$ cat src/rtl/svc_soc_io_arb_if.sv
// Bus bundle between two MMIO requesters, the arbiter and the LED/GPIO register bank.
// slave is the arbiter's view; master is the view of everything around it.
interface svc_soc_io_arb_if #(
    parameter int AW = 32,
    parameter int DW = 32
);
    logic            req0_valid;
    logic            req0_ready;
    logic            req0_write;
    logic [AW-1:0]   req0_addr;
    logic [DW-1:0]   req0_wdata;
    logic [DW/8-1:0] req0_wstrb;
    logic            req0_resp_valid;
    logic            req0_resp_ready;
    logic [DW-1:0]   req0_resp_rdata;

    logic            req1_valid;
    logic            req1_ready;
    logic            req1_write;
    logic [AW-1:0]   req1_addr;
    logic [DW-1:0]   req1_wdata;
    logic [DW/8-1:0] req1_wstrb;
    logic            req1_resp_valid;
    logic            req1_resp_ready;
    logic [DW-1:0]   req1_resp_rdata;

    logic            io_wen;
    logic [AW-1:0]   io_waddr;
    logic [DW-1:0]   io_wdata;
    logic [DW/8-1:0] io_wstrb;
    logic            io_ren;
    logic [AW-1:0]   io_raddr;
    logic [DW-1:0]   io_rdata;

    modport slave (
        input  req0_valid, req0_write, req0_addr, req0_wdata, req0_wstrb, req0_resp_ready,
        output req0_ready, req0_resp_valid, req0_resp_rdata,
        input  req1_valid, req1_write, req1_addr, req1_wdata, req1_wstrb, req1_resp_ready,
        output req1_ready, req1_resp_valid, req1_resp_rdata,
        output io_wen, io_waddr, io_wdata, io_wstrb, io_ren, io_raddr,
        input  io_rdata
    );

    modport master (
        output req0_valid, req0_write, req0_addr, req0_wdata, req0_wstrb, req0_resp_ready,
        input  req0_ready, req0_resp_valid, req0_resp_rdata,
        output req1_valid, req1_write, req1_addr, req1_wdata, req1_wstrb, req1_resp_ready,
        input  req1_ready, req1_resp_valid, req1_resp_rdata,
        input  io_wen, io_waddr, io_wdata, io_wstrb, io_ren, io_raddr,
        output io_rdata
    );
endinterface

$ cat src/rtl/svc_soc_io_arb.sv
// Round-robin two-port arbiter/sequencer for the MMIO register bank: each granted
// request becomes a single-cycle wen/ren strobe followed by a buffered valid/ready response.
module svc_soc_io_arb #(
    parameter int AW = 32,
    parameter int DW = 32
) (
    input logic                clk,
    input logic                rst_n,
    svc_soc_io_arb_if.slave    bus
);
    localparam int SW = DW / 8;

    typedef enum logic [1:0] {
        IDLE  = 2'd0,
        ISSUE = 2'd1,
        RESP  = 2'd2
    } state_e;

    state_e          state_q, state_d;
    logic            last_grant_q, last_grant_d;
    logic            owner_q, owner_d;
    logic            write_q, write_d;
    logic [AW-1:0]   addr_q, addr_d;
    logic [DW-1:0]   wdata_q, wdata_d;
    logic [SW-1:0]   wstrb_q, wstrb_d;
    logic [DW-1:0]   rdata_q, rdata_d;

    logic grant;
    logic ready0;
    logic ready1;
    logic resp_hs;

    // Contention goes to whoever was not served last; last_grant resets to 1 so req0 wins first.
    always_comb begin
        grant = 1'b0;
        if (bus.req0_valid && bus.req1_valid) begin
            grant = ~last_grant_q;
        end else if (bus.req1_valid) begin
            grant = 1'b1;
        end
    end

    // Ready is gated by rst_n so nothing is accepted while reset is held.
    assign ready0  = rst_n && (state_q == IDLE) && !grant && bus.req0_valid;
    assign ready1  = rst_n && (state_q == IDLE) &&  grant && bus.req1_valid;
    assign resp_hs = owner_q ? bus.req1_resp_ready : bus.req0_resp_ready;

    // NOTE: every next-state signal takes its hold value first, so no path can infer a latch.
    always_comb begin
        state_d      = state_q;
        last_grant_d = last_grant_q;
        owner_d      = owner_q;
        write_d      = write_q;
        addr_d       = addr_q;
        wdata_d      = wdata_q;
        wstrb_d      = wstrb_q;
        rdata_d      = rdata_q;
        case (state_q)
            IDLE: begin
                if (ready0 || ready1) begin
                    owner_d      = grant;
                    last_grant_d = grant;
                    write_d      = grant ? bus.req1_write : bus.req0_write;
                    addr_d       = grant ? bus.req1_addr  : bus.req0_addr;
                    wdata_d      = grant ? bus.req1_wdata : bus.req0_wdata;
                    wstrb_d      = grant ? bus.req1_wstrb : bus.req0_wstrb;
                    state_d      = ISSUE;
                end
            end
            ISSUE: begin
                rdata_d = write_q ? '0 : bus.io_rdata;
                state_d = RESP;
            end
            RESP: begin
                if (resp_hs) begin
                    state_d = IDLE;
                end
            end
            default: state_d = IDLE;
        endcase
    end

    // NOTE: state registers use non-blocking assignments so every flop samples pre-edge values.
    always_ff @(posedge clk or negedge rst_n) begin
        if (!rst_n) begin
            state_q      <= IDLE;
            last_grant_q <= 1'b1;
            owner_q      <= 1'b0;
            write_q      <= 1'b0;
            addr_q       <= '0;
            wdata_q      <= '0;
            wstrb_q      <= '0;
            rdata_q      <= '0;
        end else begin
            state_q      <= state_d;
            last_grant_q <= last_grant_d;
            owner_q      <= owner_d;
            write_q      <= write_d;
            addr_q       <= addr_d;
            wdata_q      <= wdata_d;
            wstrb_q      <= wstrb_d;
            rdata_q      <= rdata_d;
        end
    end

    assign bus.req0_ready      = ready0;
    assign bus.req1_ready      = ready1;

    assign bus.io_wen          = (state_q == ISSUE) &&  write_q;
    assign bus.io_ren          = (state_q == ISSUE) && !write_q;
    assign bus.io_waddr        = addr_q;
    assign bus.io_raddr        = addr_q;
    assign bus.io_wdata        = wdata_q;
    assign bus.io_wstrb        = wstrb_q;

    assign bus.req0_resp_valid = (state_q == RESP) && !owner_q;
    assign bus.req1_resp_valid = (state_q == RESP) &&  owner_q;
    assign bus.req0_resp_rdata = bus.req0_resp_valid ? rdata_q : '0;
    assign bus.req1_resp_rdata = bus.req1_resp_valid ? rdata_q : '0;
endmodule

$ cat src/flat_wrapper.sv
// flat-port wrapper written by rule: the top's interface ports become plain ports
module svc_soc_io_arb_flat 
#(
    parameter int AW = 32,
    parameter int DW = 32
)
  (clk, rst_n, bus_req0_valid, bus_req0_write, bus_req0_addr, bus_req0_wdata, bus_req0_wstrb, bus_req0_resp_ready, bus_req0_ready, bus_req0_resp_valid, bus_req0_resp_rdata, bus_req1_valid, bus_req1_write, bus_req1_addr, bus_req1_wdata, bus_req1_wstrb, bus_req1_resp_ready, bus_req1_ready, bus_req1_resp_valid, bus_req1_resp_rdata, bus_io_wen, bus_io_waddr, bus_io_wdata, bus_io_wstrb, bus_io_ren, bus_io_raddr, bus_io_rdata);
  svc_soc_io_arb_if #(.AW(AW), .DW(DW)) bus_i ();
  input logic clk;
  input logic rst_n;
  input wire logic [$bits(bus_i.req0_valid)-1:0] bus_req0_valid;
  input wire logic [$bits(bus_i.req0_write)-1:0] bus_req0_write;
  input wire logic [$bits(bus_i.req0_addr)-1:0] bus_req0_addr;
  input wire logic [$bits(bus_i.req0_wdata)-1:0] bus_req0_wdata;
  input wire logic [$bits(bus_i.req0_wstrb)-1:0] bus_req0_wstrb;
  input wire logic [$bits(bus_i.req0_resp_ready)-1:0] bus_req0_resp_ready;
  output wire logic [$bits(bus_i.req0_ready)-1:0] bus_req0_ready;
  output wire logic [$bits(bus_i.req0_resp_valid)-1:0] bus_req0_resp_valid;
  output wire logic [$bits(bus_i.req0_resp_rdata)-1:0] bus_req0_resp_rdata;
  input wire logic [$bits(bus_i.req1_valid)-1:0] bus_req1_valid;
  input wire logic [$bits(bus_i.req1_write)-1:0] bus_req1_write;
  input wire logic [$bits(bus_i.req1_addr)-1:0] bus_req1_addr;
  input wire logic [$bits(bus_i.req1_wdata)-1:0] bus_req1_wdata;
  input wire logic [$bits(bus_i.req1_wstrb)-1:0] bus_req1_wstrb;
  input wire logic [$bits(bus_i.req1_resp_ready)-1:0] bus_req1_resp_ready;
  output wire logic [$bits(bus_i.req1_ready)-1:0] bus_req1_ready;
  output wire logic [$bits(bus_i.req1_resp_valid)-1:0] bus_req1_resp_valid;
  output wire logic [$bits(bus_i.req1_resp_rdata)-1:0] bus_req1_resp_rdata;
  output wire logic [$bits(bus_i.io_wen)-1:0] bus_io_wen;
  output wire logic [$bits(bus_i.io_waddr)-1:0] bus_io_waddr;
  output wire logic [$bits(bus_i.io_wdata)-1:0] bus_io_wdata;
  output wire logic [$bits(bus_i.io_wstrb)-1:0] bus_io_wstrb;
  output wire logic [$bits(bus_i.io_ren)-1:0] bus_io_ren;
  output wire logic [$bits(bus_i.io_raddr)-1:0] bus_io_raddr;
  input wire logic [$bits(bus_i.io_rdata)-1:0] bus_io_rdata;
  assign bus_i.req0_valid = bus_req0_valid;
  assign bus_i.req0_write = bus_req0_write;
  assign bus_i.req0_addr = bus_req0_addr;
  assign bus_i.req0_wdata = bus_req0_wdata;
  assign bus_i.req0_wstrb = bus_req0_wstrb;
  assign bus_i.req0_resp_ready = bus_req0_resp_ready;
  assign bus_req0_ready = bus_i.req0_ready;
  assign bus_req0_resp_valid = bus_i.req0_resp_valid;
  assign bus_req0_resp_rdata = bus_i.req0_resp_rdata;
  assign bus_i.req1_valid = bus_req1_valid;
  assign bus_i.req1_write = bus_req1_write;
  assign bus_i.req1_addr = bus_req1_addr;
  assign bus_i.req1_wdata = bus_req1_wdata;
  assign bus_i.req1_wstrb = bus_req1_wstrb;
  assign bus_i.req1_resp_ready = bus_req1_resp_ready;
  assign bus_req1_ready = bus_i.req1_ready;
  assign bus_req1_resp_valid = bus_i.req1_resp_valid;
  assign bus_req1_resp_rdata = bus_i.req1_resp_rdata;
  assign bus_io_wen = bus_i.io_wen;
  assign bus_io_waddr = bus_i.io_waddr;
  assign bus_io_wdata = bus_i.io_wdata;
  assign bus_io_wstrb = bus_i.io_wstrb;
  assign bus_io_ren = bus_i.io_ren;
  assign bus_io_raddr = bus_i.io_raddr;
  assign bus_i.io_rdata = bus_io_rdata;
  svc_soc_io_arb #(.AW(AW), .DW(DW)) u_core (.clk(clk), .rst_n(rst_n), .bus(bus_i));
endmodule
$ cat config.mk
export PLATFORM = asap7
export DESIGN_NAME = svc_soc_io_arb_flat
export DESIGN_NICKNAME = d
export VERILOG_FILES = /design/src/rtl/svc_soc_io_arb_if.sv /design/src/rtl/svc_soc_io_arb.sv /design/src/flat_wrapper.sv
export SDC_FILE = /design/constraint.sdc
export NUM_CORES = 1
export LEC_CHECK = 0
export ABC_AREA = 1
export BUFFER_PORTS_ARGS = -buffer_cell BUFx2_ASAP7_75t_R
export CORE_ASPECT_RATIO = 0.75
export CORE_MARGIN = 2
export CORE_UTILIZATION = 30
export CORNER = BC
export CTS_CLUSTER_DIAMETER = 40
export DETAILED_ROUTE_END_ITERATION = 10
export GPL_TIMING_DRIVEN = 0
export HOLD_SLACK_MARGIN = 8.0
export SLEW_MARGIN = 10
export SYNTH_ARGS = -nofsm -noshare
export SYNTH_HDL_FRONTEND = slang
export SYNTH_SLANG_ARGS = --single-unit
export TNS_END_PERCENT = 5
$ cat constraint.sdc
# times in ps, capacitances in fF
create_clock -name clk -period 160 [get_ports clk]
set_input_delay 8 -clock clk [delete_from_list [all_inputs] [get_ports clk]]
set_output_delay 8 -clock clk [all_outputs]
set_load 5 [all_outputs]
==> results of run 1 <==
[stage by stage]
step | instances | TNS, ps
after floorplan | 854 | 0
after global placement | 1311 | -13042
after detailed placement | 1313 | -6979
after CTS | 1609 | -4644
after global routing | 1933 | -6128
final | 1933 | -4813
[layout make-up]
cell class	instances	area, µm²	area share (%)
Sequential cell	105	39.8	21.7
Tie cell	105	4.59	2.51
Multi-Input combinational cell	389	43.3	23.6
Tap cell	112	3.27	1.78
Buffer	74	7.67	4.18
Clock buffer	12	1.50	0.819
Inverter	181	8.12	4.43
Clock inverter	3	0.262	0.143
Timing Repair Buffer	952	74.8	40.8
[metal layers]
metal / vias up / global-route usage [%] / wire length [µm]
M1: 4236 / - / -
M2: 5753 / 16.2 / 1270
M3: 802 / 16.0 / 2000
M4: 262 / 3.90 / 411
M5: 0 / 4.29 / 319
M6: 0 / 0 / 0
M7: - / 0 / 0
[cells in the mapped netlist]
library cell	count
NOR2x1	3
AND3x1	2
BUFx12f	4
NOR2x2	1
DFFASRHQNx1	105
BUFx2	51
BUFx6f	2
BUFx4f	10
AND2x2	64
AOI21x1	1
NAND2x2	40
TIEHIx1	1
INVx1	181
AO22x1	32
BUFx3	7
AO21x1	2
OAI21x1	140
NAND2x1	103
AOI22x1	1
[worst min path at each step]
| stage | cells after the start | end | startpoint |
|---|---|---|---|
| 3_3_place_gp | 2 | u_core.rdata_q[14] | bus_io_rdata[14] |
| 5_1_grt | 5 | u_core.bus.io_raddr[26] | bus_req1_addr[26] |
| 2_1_floorplan | 0 | u_core.last_grant_q | rst_n |
| 6_report | 5 | u_core.bus.io_raddr[26] | bus_req1_addr[26] |
| 4_1_cts | 1 | u_core.bus.io_raddr[28] | rst_n |
| 3_5_place_dp | 1 | u_core.bus.io_raddr[28] | rst_n |
[state kept, by name, indices dropped and copies added (netlist names)]
| name | count |
|---|---|
| u_core.bus.io_wdata | 32 |
| u_core.write_q | 1 |
| u_core.state_q | 2 |
| u_core.rdata_q | 32 |
| u_core.last_grant_q | 1 |
| u_core.owner_q | 1 |
| u_core.bus.io_wstrb | 4 |
| u_core.bus.io_raddr | 32 |
[repair_timing]
item                                    4_1_cts  5_1_grt
gates resized for setup                     254       14
hold endpoints to repair                    173      141
pin swaps                                    38       13
setup buffers                                10        0
hold buffers                                269      324
endpoints found under the setup margin      169      176
cloned                                        2        0
[tightest hold or removal path, cell delays in order]
cell     delay [ps]
BUFx2            11
BUFx2            12
BUFx2            13
OAI21x1           9
OAI21x1           6
[report_power, final]
group / switching (mW) / total (mW) / internal [mW]
Combinational: 2.89 / 4.80 / 1.92
Clock: 0.340 / 0.586 / 0.246
Sequential: 0.161 / 1.77 / 1.61
Total: 3.39 / 7.16 / 3.78
[layout by cell type (no fill, tap or decap)]
cell type and instances:
BUFx4 9, BUFx2 910, AOI22x1 1, BUFx4f 5, BUFx8 2, NAND2x2 43
NOR2x2 2, AND2x4 14, AO22x2 1, INVx5 1, AND3x4 2, AO22x1 31
INVx1 167, NOR2x1 2, BUFx16f 2, AO21x1 2, OAI21x1 140, BUFx12f 4
AND2x2 50, INVx3 1, DFFASRHQNx1 105, BUFx3 25, INVx4 1, AOI21x1 1
INVx2 14, NAND2x1 100, BUFx12 1, BUFx6f 80, TIEHIx1 105
[cell families after synthesis]
kind of cell           synth area share [%]
buffers and inverters                  15.3
flip-flops                             41.2
other                                0.0453
AO/OA/AOI/OAI                          21.7
AND/OR/NAND/NOR                        21.8
==> results.sh, run 1 <==
export IMPL_grt_pass1_wl_mm=5.00
export IMPL_setup_slack_ps=-40.9
export IMPL_startpoint="u_core.state_q[1]"
export IMPL_synthTopCellsByArea="DFFASRHQNx1 41%, OAI21x1 17%, NAND2x1 9.3%"
export IMPL_finalHoldWorstSlack_ps=-6.29
export IMPL_peakVddDrop_mv=13.3
export IMPL_p_total_mw=7.16
export IMPL_grt_pass1_vias=8845
export IMPL_rows=56
export IMPL_place_gp_congestion=0.560
export IMPL_drt_first_pass_iters=4
export IMPL_max_freq_mhz=4980
export IMPL_syn2layout_area_growth_pct=89.8
export IMPL_crit_buf_inv=3
export IMPL_routedWlPerCell_um=2.07
export IMPL_diodes=0
export IMPL_max_cap_violations=0
export IMPL_final_max_slew_viol_count=0
export IMPL_slowest_stage="DFFASRHQNx1"
export IMPL_clock_sinks=105
export IMPL_violations="negative hold slack, negative setup slack"
export IMPL_cts_tree="built"
export IMPL_synth_top_area_share_pct=41.2
export IMPL_crit_chain="INVx1, AND3x4, BUFx6f, AND2x2, BUFx6f"
export IMPL_endpoint_kind="primary output"
export IMPL_tightest_slew_ps=137
export IMPL_endpoint="bus_req0_resp_rdata[7]"
export IMPL_drtAntennaViolNets=0
export IMPL_die_w_um=24.7
export IMPL_setup_viol=156
export IMPL_place_ws_ps=-92.6
export IMPL_routed_wl_mm=3.99
export IMPL_dp_hpwl_mm=2.54
export IMPL_fin_crit_sh_pct=126
export IMPL_viasPerCell=5.72
export IMPL_synth_warnings=1
export IMPL_synth_avg_cell_area_um2=0.129
export IMPL_clock_latency_ps=51
export IMPL_critPathMaxFanout=10
export IMPL_crit_path_max_incr_delay_ps=47
export IMPL_grt_max_degree=40
export IMPL_hold_class="in -> reg"
export IMPL_status="finished with violations"
export IMPL_synth_seq_cells=105
export IMPL_dr_total_vias=11100
export IMPL_htreeDepth=3
export IMPL_worstPathRequired_ps=152
export IMPL_r2r_slack_ps=-36
export IMPL_netlist_area_um2=96.6
export IMPL_ff2ff_path_depth=9
export IMPL_drt_iter0_drc=112
export IMPL_drc=0
export IMPL_fill_cells=1410
export IMPL_ios=346
export IMPL_crit_arrival_ps=193
export IMPL_core_area_um2=312
export IMPL_initial_core_util_pct=31.0
export IMPL_layout_drive_gt1_share_pct=64.1
export IMPL_finalHoldViolCount=21
export IMPL_relSlewSlack_pct=57.1
export IMPL_synth_top_cell_by_area="DFFASRHQNx1"
export IMPL_final_util_pct=58.8
export IMPL_cts_path_max_buffers=2
export IMPL_grtUsageTotal_pct=8.21
export IMPL_crit_family="flip-flops"
export IMPL_rr_endpoint="u_core.bus.io_wdata[14]"
export IMPL_cellLeakagePower_nw=105
export IMPL_fin_crit_ps=201
export IMPL_syn_inst=750
export IMPL_cts_buffers=9
export IMPL_critPathKind="reg -> out"
export IMPL_portBuffers=345
export IMPL_chipHeight_um=19.5
export IMPL_synth_cell_type_count=19
export IMPL_power_density_nw_per_um2=39100
export IMPL_cp_num_cells=5
export IMPL_rsz0062_at_grt="yes"
export IMPL_fin_nets=1993
export IMPL_dieArea_um2=483
export IMPL_clkTransAtPathRegs_ps=23
export IMPL_placed_cell_area_um2=130
export IMPL_cp_start_kind="register"
export IMPL_ys_seq_area_share_pct=41.2
export IMPL_overflow=0
export IMPL_crit_top_cell="BUFx6f"
export IMPL_fin_area_um2=183
export IMPL_root_buffer="BUFx4"
export IMPL_clock_skew_ps=3.40
export IMPL_r2r_start="u_core.state_q[1]"
Note: power is estimated with default switching activity, not from simulation.
==> run 2, diff against run 1 <==
CELL_PAD_IN_SITES_DETAIL_PLACEMENT = 0   (was not set)
CELL_PAD_IN_SITES_GLOBAL_PLACEMENT = 1   (was not set)
PLACE_DENSITY_LB_ADDON = 0.1   (was not set)
TNS_END_PERCENT = 50   (was 5)
==> results.sh, run 2 (synthesized netlist as in run 1, its figures left out) <==
export IMPL_final_util_pct=61.2
export IMPL_clock_latency_ps=50
export IMPL_hold_class="in -> reg"
export IMPL_htreeDepth=3
export IMPL_p_seq_share_pct=23.5
export IMPL_dieArea_um2=483
export IMPL_slowest_stage="DFFASRHQNx1"
export IMPL_core_area_um2=312
export IMPL_endpoint_kind="primary output"
export IMPL_finalSetupTns_ps=-5168
export IMPL_seqCellArea_um2=39.8
export IMPL_grt_pass1_wl_mm=4.98
export IMPL_cp_start_kind="register"
export IMPL_drt_first_pass_iters=4
export IMPL_rows=56
export IMPL_placed_cell_area_um2=130
export IMPL_cts_tree="built"
export IMPL_dp_cells=1313
export IMPL_clkPwrFrac_pct=8.8
export IMPL_cts_buffers=9
export IMPL_grt_max_degree=46
export IMPL_overflow=0
export IMPL_fin_crit_ps=203
export IMPL_critPathKind="reg -> out"
export IMPL_die_w_um=24.7
export IMPL_crit_buf_inv=3
export IMPL_layout_common_cells="916 x BUFx2, 169 x INVx1, 140 x OAI21x1"
export IMPL_grt_pass1_vias=8747
export IMPL_place_ws_ps=-48.7
export IMPL_ios=346
export IMPL_grtUsagem4_pct=4.11
export IMPL_layout_drive_gt1_share_pct=64.7
export IMPL_status="finished with violations"
export IMPL_worstPathRequired_ps=152
export IMPL_cellLeakagePower_nw=114
export IMPL_final_common_cell="BUFx2"
export IMPL_power_density_nw_per_um2=39400
export IMPL_p_int_mw=4.08
export IMPL_violations="negative hold slack, negative setup slack"
export IMPL_dp_hpwl_mm=2.55
export IMPL_p_comb_share_pct=67.7
export IMPL_switchingPower_mw=3.43
export IMPL_drtAntennaViolNets=0
export IMPL_fin_crit_sh_pct=127
export IMPL_fin_area_um2=191
export IMPL_crit_arrival_ps=195
export IMPL_dr_total_vias=10800
export IMPL_drt_iter0_drc=152
export IMPL_diodes=0
export IMPL_routedWlPerCell_um=1.96
export IMPL_place_gp_congestion=0.555
export IMPL_m3_usage_pct=15.7
export IMPL_multi_input_area_um2=45.6
export IMPL_max_cap_violations=0
export IMPL_setup_viol=169
export IMPL_portBuffers=345
export IMPL_routed_wl_mm=3.84
export IMPL_fin_nets=2024
export IMPL_critPathMaxFanout=6
export IMPL_clkTransAtPathRegs_ps=21
export IMPL_crit_family="buffers and inverters"
export IMPL_setup_slack_ps=-43.1
export IMPL_crit_chain="BUFx3, AND3x4, BUFx6f, AND2x4, BUFx6f"
export IMPL_finalNonFillerCells=1965
export IMPL_syn2layout_area_growth_pct=97.5
export IMPL_cts_path_max_buffers=2
export IMPL_grt_use_m2_pct=16.6
export IMPL_chipHeight_um=19.5
export IMPL_fill_cells=1591
export IMPL_tightest_slew_ps=130
export IMPL_peakVddDrop_mv=12.8
export IMPL_viasPerCell=5.52
export IMPL_drc=0
export IMPL_top_usage_layer="M2"
export IMPL_max_freq_mhz=4920
export IMPL_clock_sinks=105
export IMPL_final_max_slew_viol_count=0
export IMPL_p_total_mw=7.51
export IMPL_crit_path_max_incr_delay_ps=46
export IMPL_finalHoldViolCount=13
export IMPL_rsz0062_at_grt="yes"
export IMPL_root_buffer="BUFx4"
export IMPL_relSlewSlack_pct=59.3
export IMPL_grtUsageTotal_pct=8.16
export IMPL_swShare_pct=45.7
export IMPL_clock_skew_ps=3.17
export IMPL_crit_top_cell="BUFx6f"
export IMPL_initial_core_util_pct=31.0
export IMPL_finalHoldWorstSlack_ps=-5.22
==> run 2: changes by cell type in the layout (fill, tap and decap cells not counted), moves of 5 or more <==
cell / previous run / this run
BUFx2: 910 / 916
BUFx6f: 80 / 91
BUFx3: 25 / 30
BUFx12f: 4 / 13
AND2x2: 50 / 15
AND2x4: 14 / 49
==> run 2: routing by layer <==
layer | vias to the layer above | wire length (µm)
M1 | 4301 | -
M2 | 5654 | 1340
M3 | 640 | 1850
M4 | 254 | 359
M5 | 0 | 297
M6 | 0 | 0
M7 | - | 0
==> run 2: path summary, 6_finish.rpt <==
kind,end,cells after the start,startpoint,slack [ps]
setup reg to reg,u_core.bus.io_wdata[2],10,u_core.state_q[1],-36
setup / recovery,bus_req1_resp_rdata[13],5,u_core.state_q[0],-43
hold / removal,u_core.bus.io_raddr[0],5,bus_req1_addr[0],-5
min in group asynchronous,u_core.bus.io_wstrb[2],5,rst_n,14
hold reg to reg,u_core.bus.io_wdata[24],3,u_core.bus.io_wdata[24],47
max in group asynchronous,u_core.bus.io_raddr[27],6,rst_n,85
==> run 2: cell type report <==
class	instances	area share, %
tie	105	2.41
timing repair buffer	982	41.3
tap	112	1.71
sequential	105	20.9
multi-input combinational	390	23.9
clock buffer	16	1.11
inverter	181	4.24
buffer	74	4.46
==> run 2: power by group through the flow <==
stage | sequential, mW | clock, mW | combinational, mW
after global placement | 1.79 | 0 | 4.14
after floorplan | 1.77 | 0 | 3.08
final | 1.77 | 0.661 | 5.09
after global routing | 1.79 | 0.700 | 5.29
after CTS | 1.76 | 0.675 | 4.74
after detailed placement | 1.78 | 0 | 4.15
==> run 2: timing repair <==
action,in CTS,in global routing
setup buffers,14,8
cloned,9,4
endpoints found under the hold margin,164,101
resized for setup,293,64
pin swaps,38,20
hold buffers,272,329
setup endpoints to repair,169,179
==> run 2: worst register-to-register path, delay by kind of cell, from the launching register on <==
family,cells,stage delay [ps]
flip-flops,1,48
AND/OR/NAND/NOR,3,27
buffers and inverters,5,86
AO/OA/AOI/OAI,2,22
==> run 3, diff against run 2 <==
CORE_ASPECT_RATIO = not set   (was 0.75)
GPL_TIMING_DRIVEN = not set   (was 0)
==> results.sh, run 3 (synthesized netlist as in run 1, its figures left out) <==
export IMPL_status="finished with violations"
export IMPL_violations="negative hold slack, negative setup slack"
export IMPL_fin_crit_sh_pct=124
export IMPL_cellLeakagePower_nw=109
export IMPL_initial_core_util_pct=30.8
export IMPL_cts_tree="built"
export IMPL_worstPathRequired_ps=152
export IMPL_crit_family="buffers and inverters"
export IMPL_rows=65
export IMPL_clock_latency_ps=50
export IMPL_fin_crit_ps=199
export IMPL_power_density_nw_per_um2=38300
export IMPL_p_total_mw=7.10
export IMPL_ios=346
export IMPL_layout_common_cells="868 x BUFx2, 179 x INVx1, 140 x OAI21x1"
export IMPL_finalNonFillerCells=1932
export IMPL_grt_pass1_vias=8511
export IMPL_cts_buffers=9
export IMPL_setup_viol=171
export IMPL_dr_total_vias=10400
export IMPL_chipHeight_um=21.9
export IMPL_max_freq_mhz=5020
export IMPL_rsz0062_at_grt="yes"
export IMPL_final_util_pct=59.1
export IMPL_endpoint_kind="primary output"
export IMPL_crit_chain="BUFx3, AND3x4, BUFx6f, AND2x2, BUFx6f"
export IMPL_crit_top_cell="BUFx6f"
export IMPL_place_gp_congestion=0.544
export IMPL_relSlewSlack_pct=53.3
export IMPL_ff2ff_path_depth=9
export IMPL_clkTransAtPathRegs_ps=24
export IMPL_dp_hpwl_mm=2.41
export IMPL_final_max_slew_viol_count=0
export IMPL_slowest_stage="DFFASRHQNx1"
export IMPL_max_cap_violations=0
export IMPL_fin_area_um2=185
export IMPL_die_w_um=21.9
export IMPL_htreeDepth=3
export IMPL_portBuffers=345
export IMPL_dieArea_um2=481
export IMPL_routedWlPerCell_um=1.84
export IMPL_routed_wl_mm=3.55
export IMPL_core_area_um2=314
export IMPL_crit_path_max_incr_delay_ps=46
export IMPL_cts_path_max_buffers=2
export IMPL_fill_cells=1522
export IMPL_place_ws_ps=-6.22
export IMPL_clock_skew_ps=3.41
export IMPL_crit_arrival_ps=191
export IMPL_root_buffer="BUFx4"
export IMPL_diodes=0
export IMPL_viasPerCell=5.38
export IMPL_placed_cell_area_um2=129
export IMPL_peakVddDrop_mv=7.84
export IMPL_layout_drive_gt1_share_pct=63.6
export IMPL_setup_slack_ps=-39.1
export IMPL_cp_num_cells=5
export IMPL_grtUsageTotal_pct=7.65
export IMPL_hold_class="in -> reg"
export IMPL_final_common_cell="BUFx2"
export IMPL_drtAntennaViolNets=0
export IMPL_critPathKind="reg -> out"
export IMPL_crit_buf_inv=3
export IMPL_drt_first_pass_iters=4
export IMPL_finalSetupTns_ps=-4614
export IMPL_drc=0
export IMPL_syn2layout_area_growth_pct=91.9
export IMPL_grt_max_degree=106
export IMPL_tightest_slew_ps=150
export IMPL_fin_nets=1973
export IMPL_overflow=0
export IMPL_finalHoldViolCount=15
export IMPL_drt_iter0_drc=185
export IMPL_finalHoldWorstSlack_ps=-7.03
export IMPL_grt_pass1_wl_mm=4.68
export IMPL_clock_sinks=105
export IMPL_cp_start_kind="register"
export IMPL_critPathMaxFanout=8
export IMPL_worstHoldPathCells=5
export IMPL_dp_cells=1302
run 3: path summary, 6_finish.rpt:
kind	start	to	slack [ps]
max	u_core.state_q[0]	bus_req0_resp_rdata[2]	-39
min	bus_req1_addr[5]	u_core.bus.io_raddr[5]	-7
max reg2reg	u_core.state_q[1]	u_core.bus.io_wdata[28]	-31
min reg2reg	u_core.bus.io_wdata[11]	u_core.bus.io_wdata[11]	47
max in group asynchronous	rst_n	u_core.last_grant_q	99
min in group asynchronous	rst_n	u_core.rdata_q[17]	9
run 3: area by class of cell:
class | instances | area, µm² | area share (%)
clock buffers | 12 | 1.30 | 0.700
clock inverters | 4 | 0.408 | 0.220
inverters | 181 | 7.95 | 4.29
multi-input cells | 389 | 44.8 | 24.2
flip-flops and latches | 105 | 39.8 | 21.5
well taps | 130 | 3.79 | 2.04
tie cells | 105 | 4.59 | 2.48
repair buffers | 1006 | 82.7 | 44.6
run 3: worst register-to-register path, stage by stage, from the launching register on:
cell and delay [ps]:
DFFASRHQNx1 48, BUFx3 20, NAND2x2 9, NOR2x2 9
BUFx3 14, OAI21x1 11, BUFx6f 23, BUFx12f 27
NAND2x1 13, OAI21x1 6
run 3: power breakdown:
| part | leakage [nW] | switching [mW] | internal (mW) |
|---|---|---|---|
| registers | 11.9 | 0.139 | 1.61 |
| logic | 95.4 | 2.85 | 1.93 |
| clock network | 1.33 | 0.352 | 0.215 |
| total | 109 | 3.34 | 3.76 |
run 3: what timing repair did:
action	4_1_cts	5_1_grt
cloned	4	6
hold endpoints to repair	209	102
hold buffers	268	323
gates resized for setup	231	70
pin swaps	24	17
setup buffers	9	4
endpoints found under the setup margin	136	171
run 3: metal layers:
layer	global-route usage, %	up-vias	wire length (µm)
M7	0	-	0
M6	0	0	0
M5	4.02	2	255
M4	4.27	215	405
M3	14.3	600	1640
M2	15.2	5373	1250
M1	-	4197	-
